$ cat config.mk
export PLATFORM = asap7
export DESIGN_NAME = fetch_sequencer
export DESIGN_NICKNAME = d
export VERILOG_FILES = /design/src/rtl/fetch_sequencer.sv
export SDC_FILE = /design/constraint.sdc
export NUM_CORES = 1
export LEC_CHECK = 0
export BUFFER_PORTS_ARGS = -buffer_cell BUFx2_ASAP7_75t_R
export CELL_PAD_IN_SITES_DETAIL_PLACEMENT = 1
export CELL_PAD_IN_SITES_GLOBAL_PLACEMENT = 2
export CORE_MARGIN = 1
export CORE_UTILIZATION = 34
export CORNER = TC
export CTS_CLUSTER_DIAMETER = 10
export CTS_CLUSTER_SIZE = 30
export DETAILED_ROUTE_END_ITERATION = 8
export PLACE_DENSITY = 0.94
export SYNTH_ARGS = -nofsm -noshare
export SYNTH_HDL_FRONTEND = slang
export SYNTH_SLANG_ARGS = --single-unit
$ cat constraint.sdc
# times in ps, capacitances in fF
create_clock -name clk -period 445 [get_ports clk]
set_input_delay 44.5 -clock clk [delete_from_list [all_inputs] [get_ports clk]]
set_output_delay 44.5 -clock clk [all_outputs]
set_load 1 [all_outputs]
$ cat src/rtl/fetch_sequencer.sv
// Instruction-fetch controller feeding program_counter. It fetches the word at pc,
// hands normal instructions to decode, and resolves JMP/JZ/HALT locally.
module fetch_sequencer (
  input  logic        clk,
  input  logic        reset,
  input  logic [15:0] pc,
  input  logic        zero,
  output logic        imem_req,
  output logic [15:0] imem_addr,
  input  logic        imem_ack,
  input  logic [15:0] imem_data,
  output logic [15:0] instr,
  output logic        instr_valid,
  input  logic        instr_ready,
  output logic        inc,
  output logic        add,
  output logic        sub,
  output logic [15:0] offset,
  output logic        halt
);

  typedef enum logic [2:0] {
    IDLE,
    FETCH,
    DECODE,
    ISSUE,
    UPDATE,
    HALTED
  } state_t;

  state_t      state;
  logic [15:0] ir;

  assign imem_addr = pc;

  // Outputs are registered alongside the state so each one is set on the edge
  // that enters the state it belongs to and cleared on the edge that leaves it.
  always_ff @(posedge clk) begin
    if (!reset) begin
      state       <= IDLE;
      ir          <= 16'h0000;
      imem_req    <= 1'b0;
      instr       <= 16'h0000;
      instr_valid <= 1'b0;
      inc         <= 1'b0;
      add         <= 1'b0;
      sub         <= 1'b0;
      offset      <= 16'h0000;
      halt        <= 1'b0;
    end else begin
      case (state)
        IDLE: begin
          state    <= FETCH;
          imem_req <= 1'b1;
        end

        FETCH: begin
          if (imem_ack) begin
            ir       <= imem_data;
            imem_req <= 1'b0;
            state    <= DECODE;
          end
        end

        DECODE: begin
          case (ir[15:12])
            4'hF: begin
              halt  <= 1'b1;
              state <= HALTED;
            end
            4'hE: begin
              add    <= ~ir[11];
              sub    <= ir[11];
              offset <= {5'b00000, ir[10:0]};
              state  <= UPDATE;
            end
            // A not-taken JZ simply steps over itself.
            4'hD: begin
              if (zero) begin
                add    <= ~ir[11];
                sub    <= ir[11];
                offset <= {5'b00000, ir[10:0]};
              end else begin
                inc    <= 1'b1;
                offset <= 16'h0000;
              end
              state <= UPDATE;
            end
            default: begin
              instr       <= ir;
              instr_valid <= 1'b1;
              state       <= ISSUE;
            end
          endcase
        end

        ISSUE: begin
          if (instr_ready) begin
            instr       <= 16'h0000;
            instr_valid <= 1'b0;
            inc         <= 1'b1;
            offset      <= 16'h0000;
            state       <= UPDATE;
          end
        end

        UPDATE: begin
          inc      <= 1'b0;
          add      <= 1'b0;
          sub      <= 1'b0;
          offset   <= 16'h0000;
          imem_req <= 1'b1;
          state    <= FETCH;
        end

        HALTED: begin
          state <= HALTED;
        end

        default: begin
          state <= IDLE;
        end
      endcase
    end
  end

endmodule

### After elaboration in Yosys (flattened, before gate mapping)

Cells that the tools add are included.

| operators by class | value |
|---|---|
| reductions and logical operators | 16 |
| equal/unequal tests | 15 |
| bitwise gates (word level) | 1 |
| multiplexer cells | 25 |

Operators by type and width:

| operator | count |
|---|---|
| $pmux 16 s2 | 2 |
| $pmux 16 s3 | 1 |
| $mux 16 | 2 |
| $pmux 3 s5 | 1 |
| $eq 4x4->1 const B | 3 |
| $pmux 1 s2 | 6 |
| $mux 11 | 1 |
| $ne 2x2->1 const B | 5 |
| $reduce_and 3->1 | 3 |
| $mux 1 | 8 |
| $reduce_and 2->1 | 4 |
| $eq 3x2->1 const B | 2 |
| $eq 3x3->1 const B | 2 |
| $mux 3 | 2 |
| $pmux 3 s2 | 1 |
| $reduce_bool 2->1 | 3 |
| $reduce_and 4->1 | 1 |
| $reduce_or 2->1 | 2 |
| $eq 3x1->1 const B | 1 |
| $logic_not 3->1 | 1 |
| $ne 3x2->1 const B | 1 |
| $ne 3x3->1 const B | 1 |
| $pmux 1 s3 | 1 |
| $reduce_bool 3->1 | 1 |
| other kinds (2) | 2 |

| storage, ports and cells | value |
|---|---|
| output and inout bits | 54 |
| flip-flop bits (word level) | 57 |
| bits of input ports | 37 |
| logic and storage cells | 67 |

### Longest topological paths before layout

Gate-level depths: netlist (run 1).

| logic depth | value |
|---|---|
| depth after elaboration | 4 |
| mapped depth | 7 |
| gate-level depth less buffers | 4 |

### Worst setup path after synthesis (run 1)

No wires, ideal clock.

| timing | value |
|---|---|
| kind | register to register |
| start | reg ir[12] |
| end | reg add |
| path buffers | 1 |
| setup time | 20.9 ps |
| arrival time | 237.0 ps |
| cell stages (with the launch flop) | 6 |
| slack | 187.1 ps |
| data required time | 424.1 ps |
| clock period less this slack | 257.9 ps |
| path through | DFFHQNx1 > AO211x2 > OR5x2 > BUFx6f > OR3x1 > AOI21x1 |

| between the ends | value |
|---|---|
| word-level cells in the longest chain between the ends | 3 |
| elaborated cells on any way between the ends | 7 |
| classes of those cells | eq/ne: 4; mux: 2; reduce/logical: 1 |

Ends and longest elaborated chain:

| what | line | source |
|---|---|---|
| start, declared | 32 | `logic [15:0] ir;` |
| start signal, assigned | 59 | `ir <= imem_data;` |
| $eq 4x4->1 | 66 | `case (ir[15:12])` |
| $pmux 1 s2 (tied with other cells) | 66 |  |
| $pmux 1 s2 / $reduce_and 3->1 (equally long branches) | -- |  |
| end signal, assigned | 72 | `add <= ~ir[11];` |
| end signal, assigned | 80 | `add <= ~ir[11];` |
| end, declared | 16 | `output logic add,` |

Parallel ways exist; a longest one is shown, timed or not.
A chain may end at the register's enable or synchronous reset.

### Worst setup path after layout (run 1)

| timing | value |
|---|---|
| start | reg state[0] |
| end | reg offset[0] |

| between the ends | value |
|---|---|
| word-level cells in the longest chain between the ends | 3 |
| elaborated cells on any way between the ends | 8 |
| classes of those cells | eq/ne: 5; mux: 1; reduce/logical: 2 |

Ends and longest elaborated chain:

| what | line | source |
|---|---|---|
| start, declared | 31 | `state_t state;` |
| start signal, assigned | 40 | `state <= IDLE;` |
| start signal, assigned | 53 | `state <= FETCH;` |
| start signal, assigned | 61 | `state <= DECODE;` |
| $eq 3x2->1 / $eq 3x3->1 (equally long branches) | 51 | `case (state)` |
| $ne 3x2->1 (no line) (tied with other cells) | -- |  |
| $reduce_and 3->1 (no line) | -- |  |
| end signal, assigned | 74 | `offset <= {5'b00000, ir[10:0]};` |
| end signal, assigned | 82 | `offset <= {5'b00000, ir[10:0]};` |
| end, declared | 18 | `output logic [15:0] offset,` |

Parallel ways exist; a longest one is shown, timed or not.

==> results.json, run 1 <==
{
  "drive_above_1_share_pct": 40.72,
  "synth_seq_cells": 52,
  "period_share_pct": 75.34,
  "dieArea_sq_um": 156.1,
  "setup_violations": 0,
  "ys_seq_area_share_pct": 40.48,
  "placedCellCount": 402,
  "p_leak_nw": 38.66,
  "h-tree-depth": 2,
  "route.m3.wl_microns": 354,
  "tritoncts": "built",
  "numCtsBuffers": 5,
  "layout_commonest_cell": "BUFx2",
  "tightest_slew_ps": 165.3,
  "synthCells": 313,
  "clkLatencyLatePin_ps": 61,
  "synth_area_sq_um": 37.46,
  "post-route-min-period_ps": 335.3,
  "finalSetupTns_ps": 0,
  "grt_max_degree": 51,
  "ir_drop_uv": 2207,
  "hpwl_microns": 565,
  "cts_setup_buffers": 0,
  "hp-class": "input port to register",
  "highest_layer": "M5",
  "fillCellCount": 679,
  "start_util_pct": 35.03,
  "pwr_density_cell_nw_per_um2": 7746,
  "portBuffers": 53,
  "whs_ps": 8.037,
  "io_pins": 91,
  "fin_worst_skew_ps": 7.078,
  "synthArstFlopShare_pct": 0,
  "cp-end-kind": "register",
  "placementRows": 38,
  "ff2ff_path_depth": 4,
  "grt_setup_unrepaired": "no",
  "drv_cap": 0,
  "whs_endpoint": "ir[14]",
  "synthFlopType": "DFFHQNx1",
  "clock-root-buffer": "BUFx2",
  "coreArea_sq_um": 106.9,
  "critPathMaxFanout": 15,
  "cts_buffer_depth": 2,
  "ctsResizeCount": 0,
  "hold_viol": 0,
  "grt_first_pass_wirelength_mm": 1.231,
  "hold_depth": 2,
  "clkSlewWorstSetupHoldPaths_ps": 50,
  "clkSinkCount": 52,
  "startpoint": "state[0]",
  "path_class": "register to register",
  "run_status": "finished clean",
  "regArea_sq_um": 15.16,
  "multi_input_area_sq_um": 16.18,
  "areaGrowthSynthToFinish_pct": 10.12,
  "final_util_pct": 38.57,
  "wl_per_cell_microns": 1.898,
  "num_vias": 2699,
  "cp.arrival_ps": 385,
  "routed_via_density": 6.583,
  "required_ps": 495,
  "gp_congestion": 0.5276,
  "layout_common_cells": "BUFx2, INVx1, DFFHQNx1",
  "reg2reg_from": "state[0]",
  "max_clock_freq_mhz": 2983,
  "final_antenna_net_count": 0,
  "track_usage_pct": 6.158,
  "fp.dieH_microns": 12.50,
  "wl_m2_microns": 316,
  "regToRegSetupSlack_ps": 110,
  "overflow": 0,
  "drtPass1Iterations": 2,
  "maxSlewHeadroom_pct": 48.35,
  "rr_endpoint": "offset[0]",
  "drv_slew": 0,
  "route.m4.wl_microns": 72,
  "cts_hold_buf": 0,
  "antenna_cells": 0,
  "fp.dieW_microns": 12.50,
  "setup.worst_path.start_class": "register",
  "drt_iter0_drc": 33,
  "avgSynthCellArea_sq_um": 0.1197,
  "wirelength_microns": 778,
  "drc": 0,
  "synth_cell_types": 30,
  "yosys_warnings": 1,
  "nets": 370,
  "grt_pass1_vias": 2523,
  "hp-start": "imem_data[14]",
  "layout.cells.non_filler": 410
}
-- flip-flops by register name, indices dropped and copies added, names as in the netlist --
register	cells
sub	1
halt	1
offset	11
ir	16
imem_req	1
instr_valid	1
instr	16
inc	1
state	3
add	1
-- through the flow --
stage | power, W | cell area (sq um) | worst slack (ps)
finish | 0.0003195 | 41.25 | 109.7
global route | 0.0003284 | 41.25 | 100.4
CTS | 0.0003207 | 41.25 | 114.1
detailed placement | 0.0002409 | 40.26 | 119.6
global placement | 0.0002401 | 40.26 | 125.6
floorplan | 0.0002363 | 37.63 | 187.1
-- cell usage after synthesis (all sizes together) (2+ instances only) --
master   n  area, sq um
INV     54        2.377
DFFHQN  52        15.16
BUF     46        3.689
OA21    24        2.449
NOR2    20        1.750
AND3    19        1.677
OA211   18        2.100
OR2     15        1.312
AND4    13        1.341
AO21    13        1.283
AND5    12        1.400
NAND2    8       0.6998
AOI21    3       0.3499
OR3      3       0.2624
OR4      3       0.3062
OAI21    2       0.2333
OR5      2       0.2479
-- cells by family (layout without fill, tap and decap cells) --
logic type / Yosys count / count (layout) / synth area share [%]
buffers and inverters: 100 / 117 / 16.19
AND/OR/NAND/NOR: 97 / 97 / 24.68
AO/OA/AOI/OAI: 63 / 63 / 18.53
flip-flops: 52 / 52 / 40.48
other: 1 / 5 / 0.1168
-- power by group --
group	switching [W]	internal, W
Combinational	0.0000348	0.0000311
Sequential	0.0000128	0.000156
Clock	0.0000485	0.0000365
Total	0.0000961	0.000223
-- how the worst max path moves through the flow --
stage                           end  slack [ps]  depth (start not counted)
after global routing      offset[6]         100                          4
after global placement    offset[6]         126                          4
after floorplan                 add         187                          5
final                     offset[0]         110                          4
after CTS                 offset[6]         114                          4
after detailed placement  offset[6]         120                          4
-- area by class of cell --
type / count / area share [%]
Tap cell: 76 / 5.373
Clock inverter: 2 / 0.4595
Multi-Input combinational cell: 160 / 39.24
Timing Repair Buffer: 55 / 9.933
Inverter: 54 / 5.762
Tie cell: 5 / 0.5302
Clock buffer: 6 / 1.944
Sequential cell: 52 / 36.76
-- layer usage --
layer	GRT usage, %	vias to the layer above
M7	0	-
M6	0	0
M5	1.597	0
M4	2.304	67
M3	11.99	135
M2	14.14	1443
M1	-	1054
-- critical path, stage by stage, from the launching register on --
cell	delay, ps
DFFHQNx1	97
INVx1	41
OR5x2	87
NAND3x1	64
AO21x2	32
Power figures use the tool's default switching activity.
==> run 2: changes to the inputs <==
--- a/config.mk
+++ b/config.mk
@@ -5,16 +5,17 @@
 export SDC_FILE = /design/constraint.sdc
 export NUM_CORES = 1
 export LEC_CHECK = 0
+export ABC_AREA = 1
 export BUFFER_PORTS_ARGS = -buffer_cell BUFx2_ASAP7_75t_R
 export CELL_PAD_IN_SITES_DETAIL_PLACEMENT = 1
 export CELL_PAD_IN_SITES_GLOBAL_PLACEMENT = 2
 export CORE_MARGIN = 1
-export CORE_UTILIZATION = 34
+export CORE_UTILIZATION = 29
 export CORNER = TC
 export CTS_CLUSTER_DIAMETER = 10
 export CTS_CLUSTER_SIZE = 30
 export DETAILED_ROUTE_END_ITERATION = 8
-export PLACE_DENSITY = 0.94
+export PLACE_DENSITY = 0.85
 export SYNTH_ARGS = -nofsm -noshare
 export SYNTH_HDL_FRONTEND = slang
 export SYNTH_SLANG_ARGS = --single-unit
==> constraint.sdc (replaced) <==
# times in ps, capacitances in fF
create_clock -name clk -period 295 [get_ports clk]
set_input_delay 29.5 -clock clk [delete_from_list [all_inputs] [get_ports clk]]
set_output_delay 29.5 -clock clk [all_outputs]
set_load 1 [all_outputs]
==> results.json, run 2 <==
{
  "ys_top_cells_by_count": "INVx1, DFFHQNx1, NAND2x1",
  "setup.worst_path.start_class": "register",
  "yosysTopAreaCell": "DFFHQNx1",
  "post-route-min-period_ps": 276.4,
  "synth_cell_types": 22,
  "grt_pass1_vias": 2784,
  "numCtsBuffers": 5,
  "dieArea_sq_um": 190.9,
  "coreArea_sq_um": 136.7,
  "required_ps": 341,
  "drt_iter0_drc": 10,
  "p_int_w": 0.0004293,
  "p_sw_w": 0.0002812,
  "path_class": "register to register",
  "areaGrowthSynthToFinish_pct": 16.78,
  "placementRows": 43,
  "finalSetupTns_ps": 0,
  "clkSlewWorstSetupHoldPaths_ps": 29,
  "clkPwrFrac_pct": 16.4,
  "reg.largest.list": "instr x16, ir x16, offset x11",
  "yosys-top-cells-area": "DFFHQNx1, NAND2x1, AOI21x1",
  "fillCellCount": 843,
  "grt_max_degree": 23,
  "grt_setup_unrepaired": "no",
  "drive_above_1_share_pct": 35.10,
  "synth_most_common_cell": "INVx1",
  "clkSinkCount": 52,
  "cts_buffer_depth": 2,
  "pwr_density_cell_nw_per_um2": 15020,
  "regArea_sq_um": 15.16,
  "fp.dieW_microns": 13.82,
  "nets": 432,
  "period_share_pct": 93.70,
  "drv_slew": 0,
  "cp.arrival_ps": 322,
  "portBuffers": 53,
  "dp_slack_ps": 15.76,
  "io_pins": 91,
  "layout_setup_ws_ps": 18.59,
  "num_vias": 2743,
  "wirelength_microns": 809,
  "setup_violations": 0,
  "cts_hold_buf": 16,
  "tritoncts": "built",
  "clkLatencyLatePin_ps": 59,
  "avgSynthCellArea_sq_um": 0.1184,
  "hp-class": "input port to register",
  "cts_setup_buffers": 0,
  "power_frac_seq_pct": 40.4,
  "drtPass1Iterations": 2,
  "overflow": 0,
  "wl_per_cell_microns": 1.678,
  "max_clock_freq_mhz": 3618,
  "synthFlopType": "DFFHQNx1",
  "clock-root-buffer": "BUFx4",
  "run_status": "finished clean",
  "h-tree-depth": 2,
  "layout_common_cells": "BUFx2, INVx1, DFFHQNx1",
  "synth_area_sq_um": 40.50,
  "final_antenna_net_count": 0,
  "ctsResizeCount": 0,
  "antenna_cells": 0,
  "fin_worst_skew_ps": 4.031,
  "layout_commonest_cell": "BUFx2",
  "synthArstFlopShare_pct": 0,
  "drc": 0,
  "gp_congestion": 0.5353,
  "comb_power_share_pct": 43.3,
  "ys_seq_area_share_pct": 37.44,
  "route.m4.wl_microns": 63,
  "routed_via_density": 5.691,
  "hold_viol": 0,
  "hpwl_microns": 644.3,
  "switching_share_pct": 39.58,
  "critPathMaxFanout": 11,
  "yosys_warnings": 1,
  "multi_input_area_sq_um": 19.65,
  "p_total_w": 0.0007106,
  "ir_drop_uv": 3065,
  "p_leak_nw": 42.74,
  "final_util_pct": 34.61,
  "route.m3.wl_microns": 366,
  "tightest_slew_ps": 146.0,
  "wl_m2_microns": 347,
  "start_util_pct": 29.63,
  "cp-end-kind": "register",
  "yosys.area.top_type_share_pct": 37.44,
  "track_usage_pct": 5.329,
  "synthCells": 342,
  "drv_cap": 0,
  "maxSlewHeadroom_pct": 54.37,
  "grt_first_pass_wirelength_mm": 1.327,
  "synth_seq_cells": 52,
  "fp.dieH_microns": 13.82
}
## run 2: changes by cell type after synthesis, moves of 8 or more
cell	delta
OA211x2	-18
AND3x1	-16
AND5x1	-12
NAND2x1	+41
AND4x1	-12
OA21x2	+10
OR2x2	-15
OAI21x1	+30
AOI21x1	+30
AO21x2	-10
BUFx2	-8
## run 2: cell families after synthesis
family	after synthesis	synth area share, %
other cells	1	0.1080
flops	52	37.44
compound gates	105	28.80
buf+inv	99	13.93
simple gates	85	19.73
## run 2: area by class of cell
| class | instances | area share [%] |
|---|---|---|
| timing repair buffer | 79 | 12.85 |
| clock buffer | 7 | 1.665 |
| clock inverter | 1 | 0.1541 |
| multi-input combinational | 190 | 41.55 |
| inverter | 62 | 5.949 |
| sequential | 52 | 32.06 |
| tie | 5 | 0.4624 |
| tap | 86 | 5.302 |
## run 2: power by group through the flow
stage | sequential, W | clock [W] | combinational [W]
2_1_floorplan | 0.000296 | 0 | 0.000267
3_3_place_gp | 0.000297 | 0 | 0.000304
3_5_place_dp | 0.000297 | 0 | 0.000307
4_1_cts | 0.000287 | 0.000119 | 0.000312
5_1_grt | 0.000289 | 0.000126 | 0.000326
6_report | 0.000287 | 0.000116 | 0.000307
## run 2: final timing paths
kind	endpoint	from	cells past startpoint	slack, ps
max	offset[5]	state[0]	6	19
min	ir[11]	imem_data[11]	3	6
max reg2reg	offset[5]	state[0]	6	19
min reg2reg	inc	inc	1	53
## run 2: through the flow
step	instances	hold slack, ps	instance area [sq um]
5_1_grt	482	2.005	47.30
3_3_place_gp	458	54.12	45.27
4_1_cts	482	4.344	47.30
6_report	482	6.247	47.30
3_5_place_dp	458	54.94	45.27
2_1_floorplan	346	40.34	40.68
## run 2: routing by layer
metal  track usage (%)  part of all wire (%)  vias to the layer above
M1                   -                     -                     1139
M3               10.28                    45                      106
M7                   0                     0                        -
M6             0.03286                     0                        0
M2               12.07                    43                     1435
M4               2.185                   7.8                       57
M5               1.463                   3.8                        6
## run 2: worst max-delay path, stage by stage, from the launching register on
cell and delay, ps:
DFFHQNx1 76, INVx1 37, NAND2x2 36, OAI21x1 18, NOR2x1 57, NAND2x1 21, AOI21x1 15
